**config.mk**
```make
export PLATFORM = ihp-sg13g2
export DESIGN_NAME = prio_service_ctrl
export DESIGN_NICKNAME = d
export VERILOG_FILES = /design/src/rtl/prio_pkg.sv /design/src/rtl/prio_service_ctrl_sat_counter.sv /design/src/rtl/prio_service_ctrl.sv
export SDC_FILE = /design/constraint.sdc
export NUM_CORES = 1
export LEC_CHECK = 0
export BUFFER_PORTS_ARGS = -buffer_cell sg13g2_buf_2
export CAP_MARGIN = 20
export CORE_MARGIN = 22
export CORE_UTILIZATION = 30
export CTS_BUF_LIST = sg13g2_buf_16
export DETAILED_ROUTE_END_ITERATION = 12
export PLACE_DENSITY = 0.48
export SYNTH_ARGS = -nofsm -noshare
export SYNTH_HDL_FRONTEND = slang
export SYNTH_SLANG_ARGS = --single-unit
export TNS_END_PERCENT = 10
```
**constraint.sdc**
```tcl
create_clock -name clk -period 3.4 [get_ports clk]
set_input_delay 0.17 -clock clk [delete_from_list [all_inputs] [get_ports clk]]
set_output_delay 0.17 -clock clk [all_outputs]
set_load 0.02 [all_outputs]
```
**src/rtl/prio_pkg.sv**
```systemverilog
// -----------------------------------------------------------------------------
// prio_pkg
//   Shared definitions for the priority-encoder / service-controller pair.
//   - 2-bit request codes produced by the upstream priority encoder
//   - service controller FSM state encoding
//   - helper deciding whether a new code preempts the latched one
// -----------------------------------------------------------------------------
package prio_pkg;

    localparam logic [1:0] CODE_NONE = 2'b00;
    localparam logic [1:0] CODE_D1   = 2'b01;
    localparam logic [1:0] CODE_D2   = 2'b10;
    localparam logic [1:0] CODE_D3   = 2'b11;

    typedef enum logic [1:0] {
        IDLE   = 2'b00,
        ASSERT = 2'b01,
        HOLD   = 2'b10
    } state_t;

    // Codes are ordered by priority, so a plain unsigned compare decides
    // preemption. CODE_NONE can never preempt anything.
    function automatic logic code_preempts(input logic [1:0] new_code,
                                           input logic [1:0] cur_code);
        return (new_code > cur_code);
    endfunction

endpackage

```
**src/rtl/prio_service_ctrl_sat_counter.sv**
```systemverilog
// -----------------------------------------------------------------------------
// sat_counter
//   Up-counter that sticks at all-ones instead of wrapping.
//   Ports:
//     clk    - rising-edge clock
//     rst_n  - asynchronous active-low reset, count -> 0
//     clear  - synchronous clear to 0 (wins over inc)
//     inc    - increment by one unless already saturated
//     count  - current count value (registered)
// -----------------------------------------------------------------------------
module sat_counter #(
    parameter int W = 8
) (
    input  logic         clk,
    input  logic         rst_n,
    input  logic         clear,
    input  logic         inc,
    output logic [W-1:0] count
);

    logic [W-1:0] count_q;
    logic [W-1:0] count_d;

    always_comb begin
        count_d = count_q;
        if (clear) begin
            count_d = '0;
        end else if (inc && (count_q != {W{1'b1}})) begin
            count_d = count_q + W'(1);
        end
    end

    always_ff @(posedge clk or negedge rst_n) begin
        if (!rst_n) begin
            count_q <= '0;
        end else begin
            count_q <= count_d;
        end
    end

    assign count = count_q;

endmodule

```
**src/rtl/prio_service_ctrl.sv**
```systemverilog
// -----------------------------------------------------------------------------
// prio_service_ctrl
//   Consumer of the 3-input priority encoder code {y,x}. Latches a request,
//   raises irq with the latched code until acked, lets higher codes preempt,
//   abandons an unanswered request after TIMEOUT cycles, and enforces a
//   HOLD_CYCLES cooldown (irq low) between services. Counts acked requests
//   with a saturating counter.
//   Ports:
//     clk         - rising-edge clock
//     rst_n       - asynchronous active-low reset
//     y, x        - encoder code MSB/LSB, synchronous to clk
//     ack         - service acknowledge, only looked at while irq is high
//     irq         - request outstanding (registered)
//     irq_code    - latched code being serviced, valid while irq=1
//     busy        - controller not idle (registered)
//     timeout_err - one-cycle pulse when a request is abandoned
//     served_cnt  - number of acked requests, saturating
// -----------------------------------------------------------------------------
module prio_service_ctrl #(
    parameter int HOLD_CYCLES = 2,
    parameter int TIMEOUT     = 15,
    parameter int CNT_W       = 8
) (
    input  logic             clk,
    input  logic             rst_n,
    input  logic             y,
    input  logic             x,
    input  logic             ack,
    output logic             irq,
    output logic [1:0]       irq_code,
    output logic             busy,
    output logic             timeout_err,
    output logic [CNT_W-1:0] served_cnt
);

    import prio_pkg::*;

    localparam int TMO_W  = $clog2(TIMEOUT + 1);
    localparam int HOLD_W = $clog2(HOLD_CYCLES + 1);

    localparam logic [TMO_W-1:0]  TMO_LAST  = TMO_W'(TIMEOUT - 1);
    localparam logic [HOLD_W-1:0] HOLD_LAST = HOLD_W'(HOLD_CYCLES - 1);

    state_t             state_q,       state_d;
    logic [1:0]         code_q,        code_d;
    logic [1:0]         irq_code_q,    irq_code_d;
    logic               irq_q,         irq_d;
    logic               busy_q,        busy_d;
    logic               timeout_err_q, timeout_err_d;
    logic [TMO_W-1:0]   tmo_cnt_q,     tmo_cnt_d;
    logic [HOLD_W-1:0]  hold_cnt_q,    hold_cnt_d;
    logic               served_inc;

    always_comb begin
        code_d        = {y, x};
        state_d       = state_q;
        irq_code_d    = irq_code_q;
        tmo_cnt_d     = tmo_cnt_q;
        hold_cnt_d    = hold_cnt_q;
        timeout_err_d = 1'b0;
        served_inc    = 1'b0;

        case (state_q)
            IDLE: begin
                if (code_q != CODE_NONE) begin
                    state_d    = ASSERT;
                    irq_code_d = code_q;
                    tmo_cnt_d  = '0;
                end
            end

            ASSERT: begin
                // Ack is checked first so it beats a same-cycle preempt or timeout.
                if (ack) begin
                    state_d    = HOLD;
                    hold_cnt_d = '0;
                    served_inc = 1'b1;
                end else if (code_preempts(code_q, irq_code_q)) begin
                    irq_code_d = code_q;
                    tmo_cnt_d  = '0;
                end else if (tmo_cnt_q == TMO_LAST) begin
                    state_d       = HOLD;
                    hold_cnt_d    = '0;
                    timeout_err_d = 1'b1;
                end else begin
                    tmo_cnt_d = tmo_cnt_q + TMO_W'(1);
                end
            end

            HOLD: begin
                // Leaving the cooldown applies the IDLE entry decision on the
                // same edge, so a pending code re-raises irq right after
                // exactly HOLD_CYCLES low cycles and nothing is lost.
                if (hold_cnt_q == HOLD_LAST) begin
                    if (code_q != CODE_NONE) begin
                        state_d    = ASSERT;
                        irq_code_d = code_q;
                        tmo_cnt_d  = '0;
                    end else begin
                        state_d = IDLE;
                    end
                end else begin
                    hold_cnt_d = hold_cnt_q + HOLD_W'(1);
                end
            end

            default: begin
                state_d = IDLE;
            end
        endcase

        // Outputs are registered copies of the next-state decode.
        irq_d  = (state_d == ASSERT);
        busy_d = (state_d != IDLE);
    end

    always_ff @(posedge clk or negedge rst_n) begin
        if (!rst_n) begin
            state_q       <= IDLE;
            code_q        <= CODE_NONE;
            irq_code_q    <= CODE_NONE;
            irq_q         <= 1'b0;
            busy_q        <= 1'b0;
            timeout_err_q <= 1'b0;
            tmo_cnt_q     <= '0;
            hold_cnt_q    <= '0;
        end else begin
            state_q       <= state_d;
            code_q        <= code_d;
            irq_code_q    <= irq_code_d;
            irq_q         <= irq_d;
            busy_q        <= busy_d;
            timeout_err_q <= timeout_err_d;
            tmo_cnt_q     <= tmo_cnt_d;
            hold_cnt_q    <= hold_cnt_d;
        end
    end

    sat_counter #(
        .W (CNT_W)
    ) u_served_cnt (
        .clk   (clk),
        .rst_n (rst_n),
        .clear (1'b0),
        .inc   (served_inc),
        .count (served_cnt)
    );

    assign irq         = irq_q;
    assign irq_code    = irq_code_q;
    assign busy        = busy_q;
    assign timeout_err = timeout_err_q;

endmodule

```
==> results of run 1 <==
[power groups by stage]
stage	registers, mW	logic [mW]	clock network (mW)
CTS	0.513	0.216	0.300
detailed placement	0.517	0.215	0
floorplan	0.539	0.113	0
finish	0.512	0.211	0.294
global placement	0.513	0.218	0
global route	0.524	0.234	0.308
[cell families (layout without fill, tap and decap cells)]
kind of cell | Yosys count | count (layout) | synth area share, %
xor gates and xnor gates | 2 | 2 | 1.63
buffers and inverters | 3 | 29 | 0.917
DFF | 22 | 22 | 60.6
muxes | 3 | 3 | 3.06
and+or+nand+nor | 46 | 46 | 23.8
AOI/OAI and AO/OA | 17 | 17 | 10.1
[sequential cells by signal, indices dropped and copies added, names as in the netlist]
register            flops
irq                     1
irq_code                2
busy                    1
state_q                 1
tmo_cnt_q               4
code_q                  2
u_served_cnt.count      8
timeout_err             1
hold_cnt_q              2
[through the flow]
stage               setup WS [ns]  hold WS, ns  total power, mW  utilization (%)  std cells
floorplan                    2.23        0.202            0.652                -         93
global placement             2.26        0.262            0.731             33.6        112
detailed placement           2.23        0.264            0.732             33.6        112
CTS                          2.24        0.118             1.03             37.7        119
global route                 2.18        0.115             1.07             37.7        119
finish                       2.23        0.124             1.02             37.7        119
[critical path: stages, from the launching register on]
cell      delay (ns)
dfrbpq_1        0.21
nor2b_2         0.14
and3_2          0.18
and3_2          0.17
and4_1          0.19
mux2_1          0.16
[worst max-delay path by stage]
stage | cells after the start | to
floorplan | 5 | u_served_cnt.count[6]
global placement | 5 | u_served_cnt.count[6]
detailed placement | 5 | u_served_cnt.count[6]
CTS | 5 | u_served_cnt.count[6]
global route | 5 | u_served_cnt.count[6]
finish | 5 | u_served_cnt.count[6]
[metal layers]
layer	routed length, microns	vias to the layer above
Metal1	-	396
Metal2	1350	329
Metal3	1400	13
Metal4	51	0
Metal5	0	-
[cell type report]
type / instances / area share, %
Timing Repair Buffer: 19 / 7.72
Inverter: 3 / 0.747
Clock inverter: 2 / 0.498
Sequential cell: 22 / 49.3
Multi-Input combinational cell: 68 / 31.4
Clock buffer: 5 / 10.4
[placed cells by master (no fill, tap or decap), types with 4 or more instances in the layout]
cell type and instances:
a21o_1 5, a21oi_1 6, buf_16 5, buf_2 17
dfrbpq_1 22, inv_1 5, nand2_1 6, nand2b_1 8
nand3_1 4, nor2_1 11, nor3_1 4, o21ai_1 4
==> run_results.csv, run 1 <==
group,metric,value,unit
status,status,"complete, no violations",
final_layout,syn2layout_area_growth,22.8,%
hold_path,hold_path.class,"primary input to flop",
floorplan,fp.dieH,121,microns
power,switchingPower,240,uW
setup_path,critPathKind,"flop to flop",
cts,tritoncts,"built",
yosys,synth_most_common_cell,"dfrbpq_1",
global_route,grt_start_max_net_pins,9,
placed_design,routabilityCongestion,0.486,
floorplan,die_w,121,microns
detailed_routing,first_pass_iters,4,
hold_path,hold_depth,1,
yosys,netlist_instances,93,
yosys,synth_top_area_share,60.6,%
final_layout,finish.net_count,124,
final_layout,num-fill-cells,377,
setup_path,crit_path_end_kind,"flop",
yosys,avgSynthCellArea,19.1,sq um
detailed_routing,wl_per_cell,23.5,microns
placed_design,placedInstanceArea,1950,sq um
power,pwr-share-comb,20.7,%
global_route,track_usage,2.92,%
floorplan,core-area,5810,sq um
power,p_int,778,uW
cts,clock_latency,0.13,ns
sta,min_period_over_period,34.3,%
sta,drv_fanout,0,
global_route,grtUsagemetal4,0,%
setup_path,cp-startpoint,"irq",
sta,worst_pin_slew,0.236,ns
power,leakage,237,nW
sta,maxSlewHeadroom,90.6,%
detailed_routing,drcViolationCount,0,
setup_path,crit_arrival,1.18,ns
global_route,grt_busiest_layer,"Metal2",
placed_design,dp_hpwl,2170,microns
detailed_routing,wirelength,2790,microns
sta,skew,0.00144,ns
floorplan,nWellTaps,0,
floorplan,io_pins,18,
sta,drv_slew,0,
floorplan,num_rows,20,
global_route,grt_pass1_vias,746,
setup_path,worstPathRequired,3.42,ns
power,p_per_area,465,nW/um^2
power,clock_power_share,28.9,%
cts,cts_resized,0,
run,drv_cap,0,
power,ir_worst_vdd,0.00502,V
cts,numClockSinks,22,
setup_path,startpoint_type,"flop",
sta,setup_tns,0,ns
cts,clock-root-buffer,"buf_16",
cts,clockBufferDepth,2,
sta,period_minus_slack,1.17,ns
detailed_routing,ant_nets,0,
detailed_routing,via_count,738,
hold_path,min_to,"code_q[1]",
placed_design,io_buffers,17,
floorplan,die_area,14600,sq um
detailed_routing,viasPerCell,6.20,
detailed_routing,drtIter0Drc,27,
setup_path,r2r-start,"irq",
final_layout,multi_input_area,686,sq um
yosys,synth_seq_cells,22,
sta,hold_viol_final,0,
yosys,yosysUniqueCellTypes,23,
yosys,syn_area,1780,sq um
cts,cts.reportedPaths.clkPinSlew,0.02,ns
yosys,yosys-top-cells-count,"22 x dfrbpq_1, 11 x nor2_1, 8 x nand2b_1",
global_route,grt_first_pass_wirelength,4410,microns
final_layout,drive_above_1_share,21.0,%
cts,cts_hold_buf,0,
yosys,yosys_warnings,1,
yosys,synth.largest_area_cell,"dfrbpq_1",
yosys,syn_nets,98,
final_layout,seqCellArea,1080,sq um
global_route,grt_use_metal2,6.83,%
setup_path,crit_fanout,5,
setup_path,timing.rr.end,"u_served_cnt.count[6]",
yosys,ys_top_cells_by_area,"dfrbpq_1 61%, nor2_1 4.5%, nand2b_1 4.1%",
power,power.share.sequential,50.4,%
cts,cts_buffers,5,
power,swShare,23.5,%
hold_path,hp-start,"y",
setup_path,r2r_cells,5,
sta,fmax,0.857,GHz
global_route,grt_util_metal3,5.05,%
sta,rsz0062_at_grt,"false",
sta,setup_viol,0,
cts,post-cts-setup-buffer-count,0,
final_layout,diodes,0,
global_route,grt_overflow,0,
yosys,ys_seq_area_share,60.6,%
floorplan,initial_utilization,30.7,%
yosys,ys.flop_type,"dfrbpq_1",
cts,htree_levels,2,
final_layout,fin_area,2190,sq um
global_route,antenna_found_initial,0,
setup_path,r2r_slack,2.23,ns
Note: power is estimated with default switching activity, not from simulation.
==> run 2: changes to the inputs <==
--- a/config.mk
+++ b/config.mk
@@ -11,7 +11,7 @@
 export CORE_UTILIZATION = 30
 export CTS_BUF_LIST = sg13g2_buf_16
 export DETAILED_ROUTE_END_ITERATION = 12
-export PLACE_DENSITY = 0.48
+export PLACE_DENSITY = 0.5
 export SYNTH_ARGS = -nofsm -noshare
 export SYNTH_HDL_FRONTEND = slang
 export SYNTH_SLANG_ARGS = --single-unit
==> constraint.sdc (replaced) <==
create_clock -name clk -period 1 [get_ports clk]
set_input_delay 0.05 -clock clk [delete_from_list [all_inputs] [get_ports clk]]
set_output_delay 0.05 -clock clk [all_outputs]
set_load 0.02 [all_outputs]
==> run_results.csv, run 2 (synthesis gave the netlist of run 1 again) <==
group,metric,value,unit
global_route,grt_overflow,0,
sta,hold_viol_final,0,
setup_path,path_common_cell,"and3_2",
sta,drv_slew,0,
final_layout,drive_above_1_share,26.8,%
sta,drv_fanout,0,
detailed_routing,wirelength,3060,microns
setup_path,r2r_slack,-0.04,ns
detailed_routing,ant_nets,0,
sta,skew,0.00139,ns
power,ir_worst_vdd,0.00802,V
floorplan,initial_utilization,30.7,%
setup_path,cp_slowest_cell,"dfrbpq_2",
global_route,grt_pass1_vias,863,
setup_path,r2r-start,"irq",
detailed_routing,wl_per_cell,21.5,microns
sta,maxSlewHeadroom,91.0,%
sta,period_minus_slack,1.04,ns
final_layout,final_common_cell,"buf_2",
setup_path,r2r_cells,6,
sta,fmax,0.966,GHz
floorplan,io_pins,18,
detailed_routing,first_pass_iters,4,
detailed_routing,drcViolationCount,0,
setup_path,worstPathCellList,"nor2b_2, and3_2, and3_2, buf_2, nand4_1, xnor2_1",
sta,setup_ws,-0.0354,ns
setup_path,worstPathRequired,1.01,ns
cts,htree_levels,2,
floorplan,die_w,121,microns
status,violations,"setup timing",
setup_path,startpoint_type,"flop",
final_layout,layout_common_cells,"21 x buf_2, 20 x dfrbpq_1, 19 x buf_1, 9 x nor2_1, 7 x nand2b_1",
hold_path,hold_depth,1,
final_layout,diodes,0,
placed_design,routabilityCongestion,0.485,
floorplan,nWellTaps,0,
sta,worst_pin_slew,0.225,ns
global_route,grt_start_max_net_pins,9,
cts,clock_latency,0.13,ns
global_route,track_usage,3.20,%
power,fin_total_pwr,3.68,mW
cts,cts.reportedPaths.clkPinSlew,0.02,ns
detailed_routing,drtIter0Drc,16,
sta,min_period_over_period,104,%
sta,setup_viol,3,
setup_path,critPathKind,"flop to flop",
placed_design,dp_hpwl,2310,microns
final_layout,syn2layout_area_growth,35.3,%
final_layout,fin_cells,142,
setup_path,crit_fanout,3,
run,drv_cap,0,
power,leakage,229,nW
hold_path,min_to,"code_q[1]",
final_layout,final_util,41.5,%
setup_path,crit_path_end_kind,"flop",
final_layout,finish.net_count,146,
hold_path,hold_path.class,"primary input to flop",
detailed_routing,via_count,825,
floorplan,num_rows,20,
setup_path,timing.rr.end,"u_served_cnt.count[5]",
cts,clock-root-buffer,"buf_16",
power,p_per_area,1530,nW/um^2
setup_path,cp_slowest_stage_delay,0.18,ns
cts,clockBufferDepth,2,
cts,cts_buffers,5,
cts,tritoncts,"built",
floorplan,fp.dieH,121,microns
detailed_routing,viasPerCell,5.81,
placed_design,io_buffers,17,
setup_path,crit_arrival,1.05,ns
final_layout,largest_reg_flops,8,
status,status,"complete, but fails checks",
floorplan,core-area,5810,sq um
global_route,grt_first_pass_wirelength,4980,microns
global_route,antenna_found_initial,0,
hold_path,hp-start,"y",
placed_design,dp.cells,130,
floorplan,die_area,14600,sq um
cts,numClockSinks,22,
sta,rsz0062_at_grt,"true",
-- run 2: final cells by class --
cell class / count / area (sq um)
flip-flops and latches: 22 / 1080
clock buffers: 5 / 227
repair buffers: 41 / 345
clock inverters: 3 / 16.3
fillers: 354 / 3400
multi-input cells: 68 / 722
inverters: 3 / 16.3
-- run 2: what timing repair did --
| item | CTS | global route |
|---|---|---|
| hold buffers | 0 | 1 |
| gates resized for setup | 1 | 9 |
| hold endpoints to repair | 0 | 1 |
| setup buffers | 1 | 2 |
| pin swaps | 1 | 7 |
| endpoints found under the setup margin | 3 | 13 |
-- run 2: how the worst max path moves through the flow --
stage	slack (ns)	startpoint	end
global placement	-0.01	irq	u_served_cnt.count[6]
floorplan	-0.11	irq	u_served_cnt.count[6]
detailed placement	-0.03	irq	u_served_cnt.count[6]
global route	-0.07	irq	u_served_cnt.count[5]
CTS	-0.02	irq	u_served_cnt.count[4]
finish	-0.04	irq	u_served_cnt.count[5]
-- run 2: report_power, final --
| group | switching, mW | internal (mW) |
|---|---|---|
| Combinational | 0.481 | 0.459 |
| Clock | 0.278 | 0.736 |
| Sequential | 0.145 | 1.58 |
-- run 2: through the flow --
| step | TNS, ns | instance area, sq um | setup slack [ns] | hold slack, ns |
|---|---|---|---|---|
| after floorplan | -0.183 | 1780 | -0.111 | 0.0822 |
| after global placement | -0.0125 | 2080 | -0.0122 | 0.143 |
| after detailed placement | -0.0625 | 2080 | -0.0314 | 0.142 |
| after CTS | -0.0446 | 2340 | -0.0227 | 0.000897 |
| after global routing | -0.498 | 2410 | -0.0749 | 0.00341 |
| final | -0.0574 | 2410 | -0.0354 | 0.00776 |
-- run 2: routing by layer --
layer   global-route usage (%)  wire [microns]  vias to the layer above
Metal1                       -               -                      444
Metal2                    7.16            1480                      373
Metal3                    5.78            1550                        8
Metal4                       0              24                        0
Metal5                       0               0                        -
-- run 2: worst max-delay path, delay by kind of cell (launching register included) --
kind          cells  cell delay (ns)
simple gates      4             0.53
flops             1             0.18
buf+inv           1             0.08
xor+xnor          1             0.12
==> run 3: changes to the inputs <==
--- a/config.mk
+++ b/config.mk
@@ -12,6 +12,7 @@
 export CTS_BUF_LIST = sg13g2_buf_16
 export DETAILED_ROUTE_END_ITERATION = 12
 export PLACE_DENSITY = 0.5
+export RECOVER_POWER = 25
 export SYNTH_ARGS = -nofsm -noshare
 export SYNTH_HDL_FRONTEND = slang
 export SYNTH_SLANG_ARGS = --single-unit
==> run_results.csv, run 3 (synthesis gave the netlist of run 1 again) <==
group,metric,value,unit
status,status,"complete, but fails checks",
status,violations,"setup timing",
power,clock_power_share,27.6,%
hold_path,hp-start,"y",
detailed_routing,wl_metal3,1550,microns
setup_path,startpoint_type,"flop",
cts,tritoncts,"built",
hold_path,hold_path.class,"primary input to flop",
sta,drv_slew,0,
global_route,grt_start_max_net_pins,9,
hold_path,min_to,"code_q[1]",
setup_path,cpLargestDelayFamily,"simple AND/OR/NAND/NOR gates",
sta,worst_pin_slew,0.225,ns
floorplan,core-area,5810,sq um
detailed_routing,wl_metal4,24,microns
detailed_routing,drtIter0Drc,16,
final_layout,diodes,0,
floorplan,nWellTaps,0,
power,power.share.sequential,46.9,%
detailed_routing,wirelength,3050,microns
global_route,grt_first_pass_wirelength,4980,microns
sta,period_minus_slack,1.04,ns
floorplan,die_w,121,microns
sta,fmax,0.966,GHz
power,fin_total_pwr,3.68,mW
sta,setup_ws,-0.0354,ns
power,ir_worst_vdd,0.00802,V
sta,min_period_over_period,104,%
placed_design,routabilityCongestion,0.485,
cts,clockBufferDepth,2,
final_layout,layout_common_cells,"20 x dfrbpq_1, 20 x buf_2, 20 x buf_1, 9 x nor2_1, 7 x nand2b_1",
placed_design,io_buffers,17,
detailed_routing,wl_per_cell,21.5,microns
final_layout,num-fill-cells,355,
sta,drv_fanout,0,
power,p_int,2.77,mW
final_layout,syn2layout_area_growth,35.2,%
cts,cts_buffers,5,
sta,maxSlewHeadroom,91.0,%
power,swShare,24.6,%
power,leakage,229,nW
sta,setup_tns,-0.0574,ns
global_route,antenna_found_initial,0,
floorplan,io_pins,18,
cts,cts.reportedPaths.clkPinSlew,0.02,ns
sta,skew,0.00139,ns
setup_path,timing.rr.end,"u_served_cnt.count[5]",
final_layout,drive_above_1_share,26.1,%
cts,numClockSinks,22,
floorplan,die_area,14600,sq um
detailed_routing,ant_nets,0,
detailed_routing,viasPerCell,5.81,
final_layout,largest_reg_flops,8,
setup_path,critPathKind,"flop to flop",
setup_path,r2r_slack,-0.04,ns
final_layout,finish.net_count,146,
run,drv_cap,0,
power,p_per_area,1530,nW/um^2
setup_path,worstPathRequired,1.01,ns
setup_path,path_common_cell,"and3_2",
setup_path,r2r_cells,6,
setup_path,r2r-start,"irq",
power,pwr-share-comb,25.6,%
detailed_routing,via_count,825,
setup_path,worstPathCellList,"nor2b_2, and3_2, and3_2, buf_2, nand4_1, xnor2_1",
floorplan,initial_utilization,30.7,%
hold_path,hold_depth,1,
global_route,track_usage,3.20,%
cts,clock-root-buffer,"buf_16",
sta,rsz0062_at_grt,"true",
floorplan,num_rows,20,
setup_path,crit_arrival,1.05,ns
setup_path,cp_slowest_cell,"dfrbpq_2",
setup_path,cp_slowest_stage_delay,0.18,ns
global_route,grt_overflow,0,
sta,hold_viol_final,0,
detailed_routing,wl_metal2,1480,microns
placed_design,dp_hpwl,2310,microns
global_route,grt_pass1_vias,863,
detailed_routing,drcViolationCount,0,
detailed_routing,first_pass_iters,4,
power,switchingPower,904,uW
setup_path,crit_path_end_kind,"flop",
floorplan,fp.dieH,121,microns
setup_path,crit_fanout,3,
setup_path,path_buf_inv,1,
sta,setup_viol,3,
cts,htree_levels,2,
cts,clock_latency,0.13,ns
run 3: cell types whose count changed in the layout (fill, tap and decap cells not counted):
cell,before,now
buf_1,19,20
buf_2,21,20
run 3: power groups by stage:
stage	registers, mW	clock network, mW	logic, mW
finish	1.72	1.01	0.940
floorplan	1.84	0	0.384
CTS	1.72	1.04	0.906
detailed placement	1.73	0	0.892
global placement	1.71	0	0.883
global route	1.75	1.06	1.04
run 3: how the worst max path moves through the flow:
stage | from | endpoint | slack, ns | cells after the start
6_report | irq | u_served_cnt.count[5] | -0.04 | 6
3_5_place_dp | irq | u_served_cnt.count[6] | -0.03 | 5
4_1_cts | irq | u_served_cnt.count[4] | -0.02 | 6
5_1_grt | irq | u_served_cnt.count[5] | -0.07 | 6
2_1_floorplan | irq | u_served_cnt.count[6] | -0.11 | 5
3_3_place_gp | irq | u_served_cnt.count[6] | -0.01 | 5
run 3: layout make-up:
cell class | instances | area, sq um | share of cell area [%]
clock inverters | 3 | 16.3 | 0.679
inverters | 3 | 16.3 | 0.679
repair buffers | 41 | 343 | 14.3
flip-flops and latches | 22 | 1080 | 44.9
clock buffers | 5 | 227 | 9.43
multi-input cells | 68 | 722 | 30.0
run 3: what timing repair did:
action	CTS	global route
setup endpoints to repair	3	13
pin swaps	1	7
resized for setup	1	9
hold endpoints to repair	0	1
setup buffers	1	2
hold buffers	0	1
run 3: routing by layer:
metal / vias up / GRT usage [%] / share of wire (%)
Metal1: 444 / - / -
Metal2: 373 / 7.16 / 49
Metal3: 8 / 5.78 / 51
Metal4: 0 / 0 / 0.79
Metal5: - / 0 / 0
run 3: through the flow:
step	std cells	util [%]	setup WS [ns]	cell area, sq um	hold WS [ns]
2_1_floorplan	93	-	-0.111	1780	0.0822
3_3_place_gp	130	35.9	-0.0122	2080	0.143
3_5_place_dp	130	35.9	-0.0314	2080	0.142
4_1_cts	139	40.3	-0.0227	2340	0.000897
5_1_grt	142	41.4	-0.0749	2410	0.00341
6_report	142	41.4	-0.0354	2410	0.00776
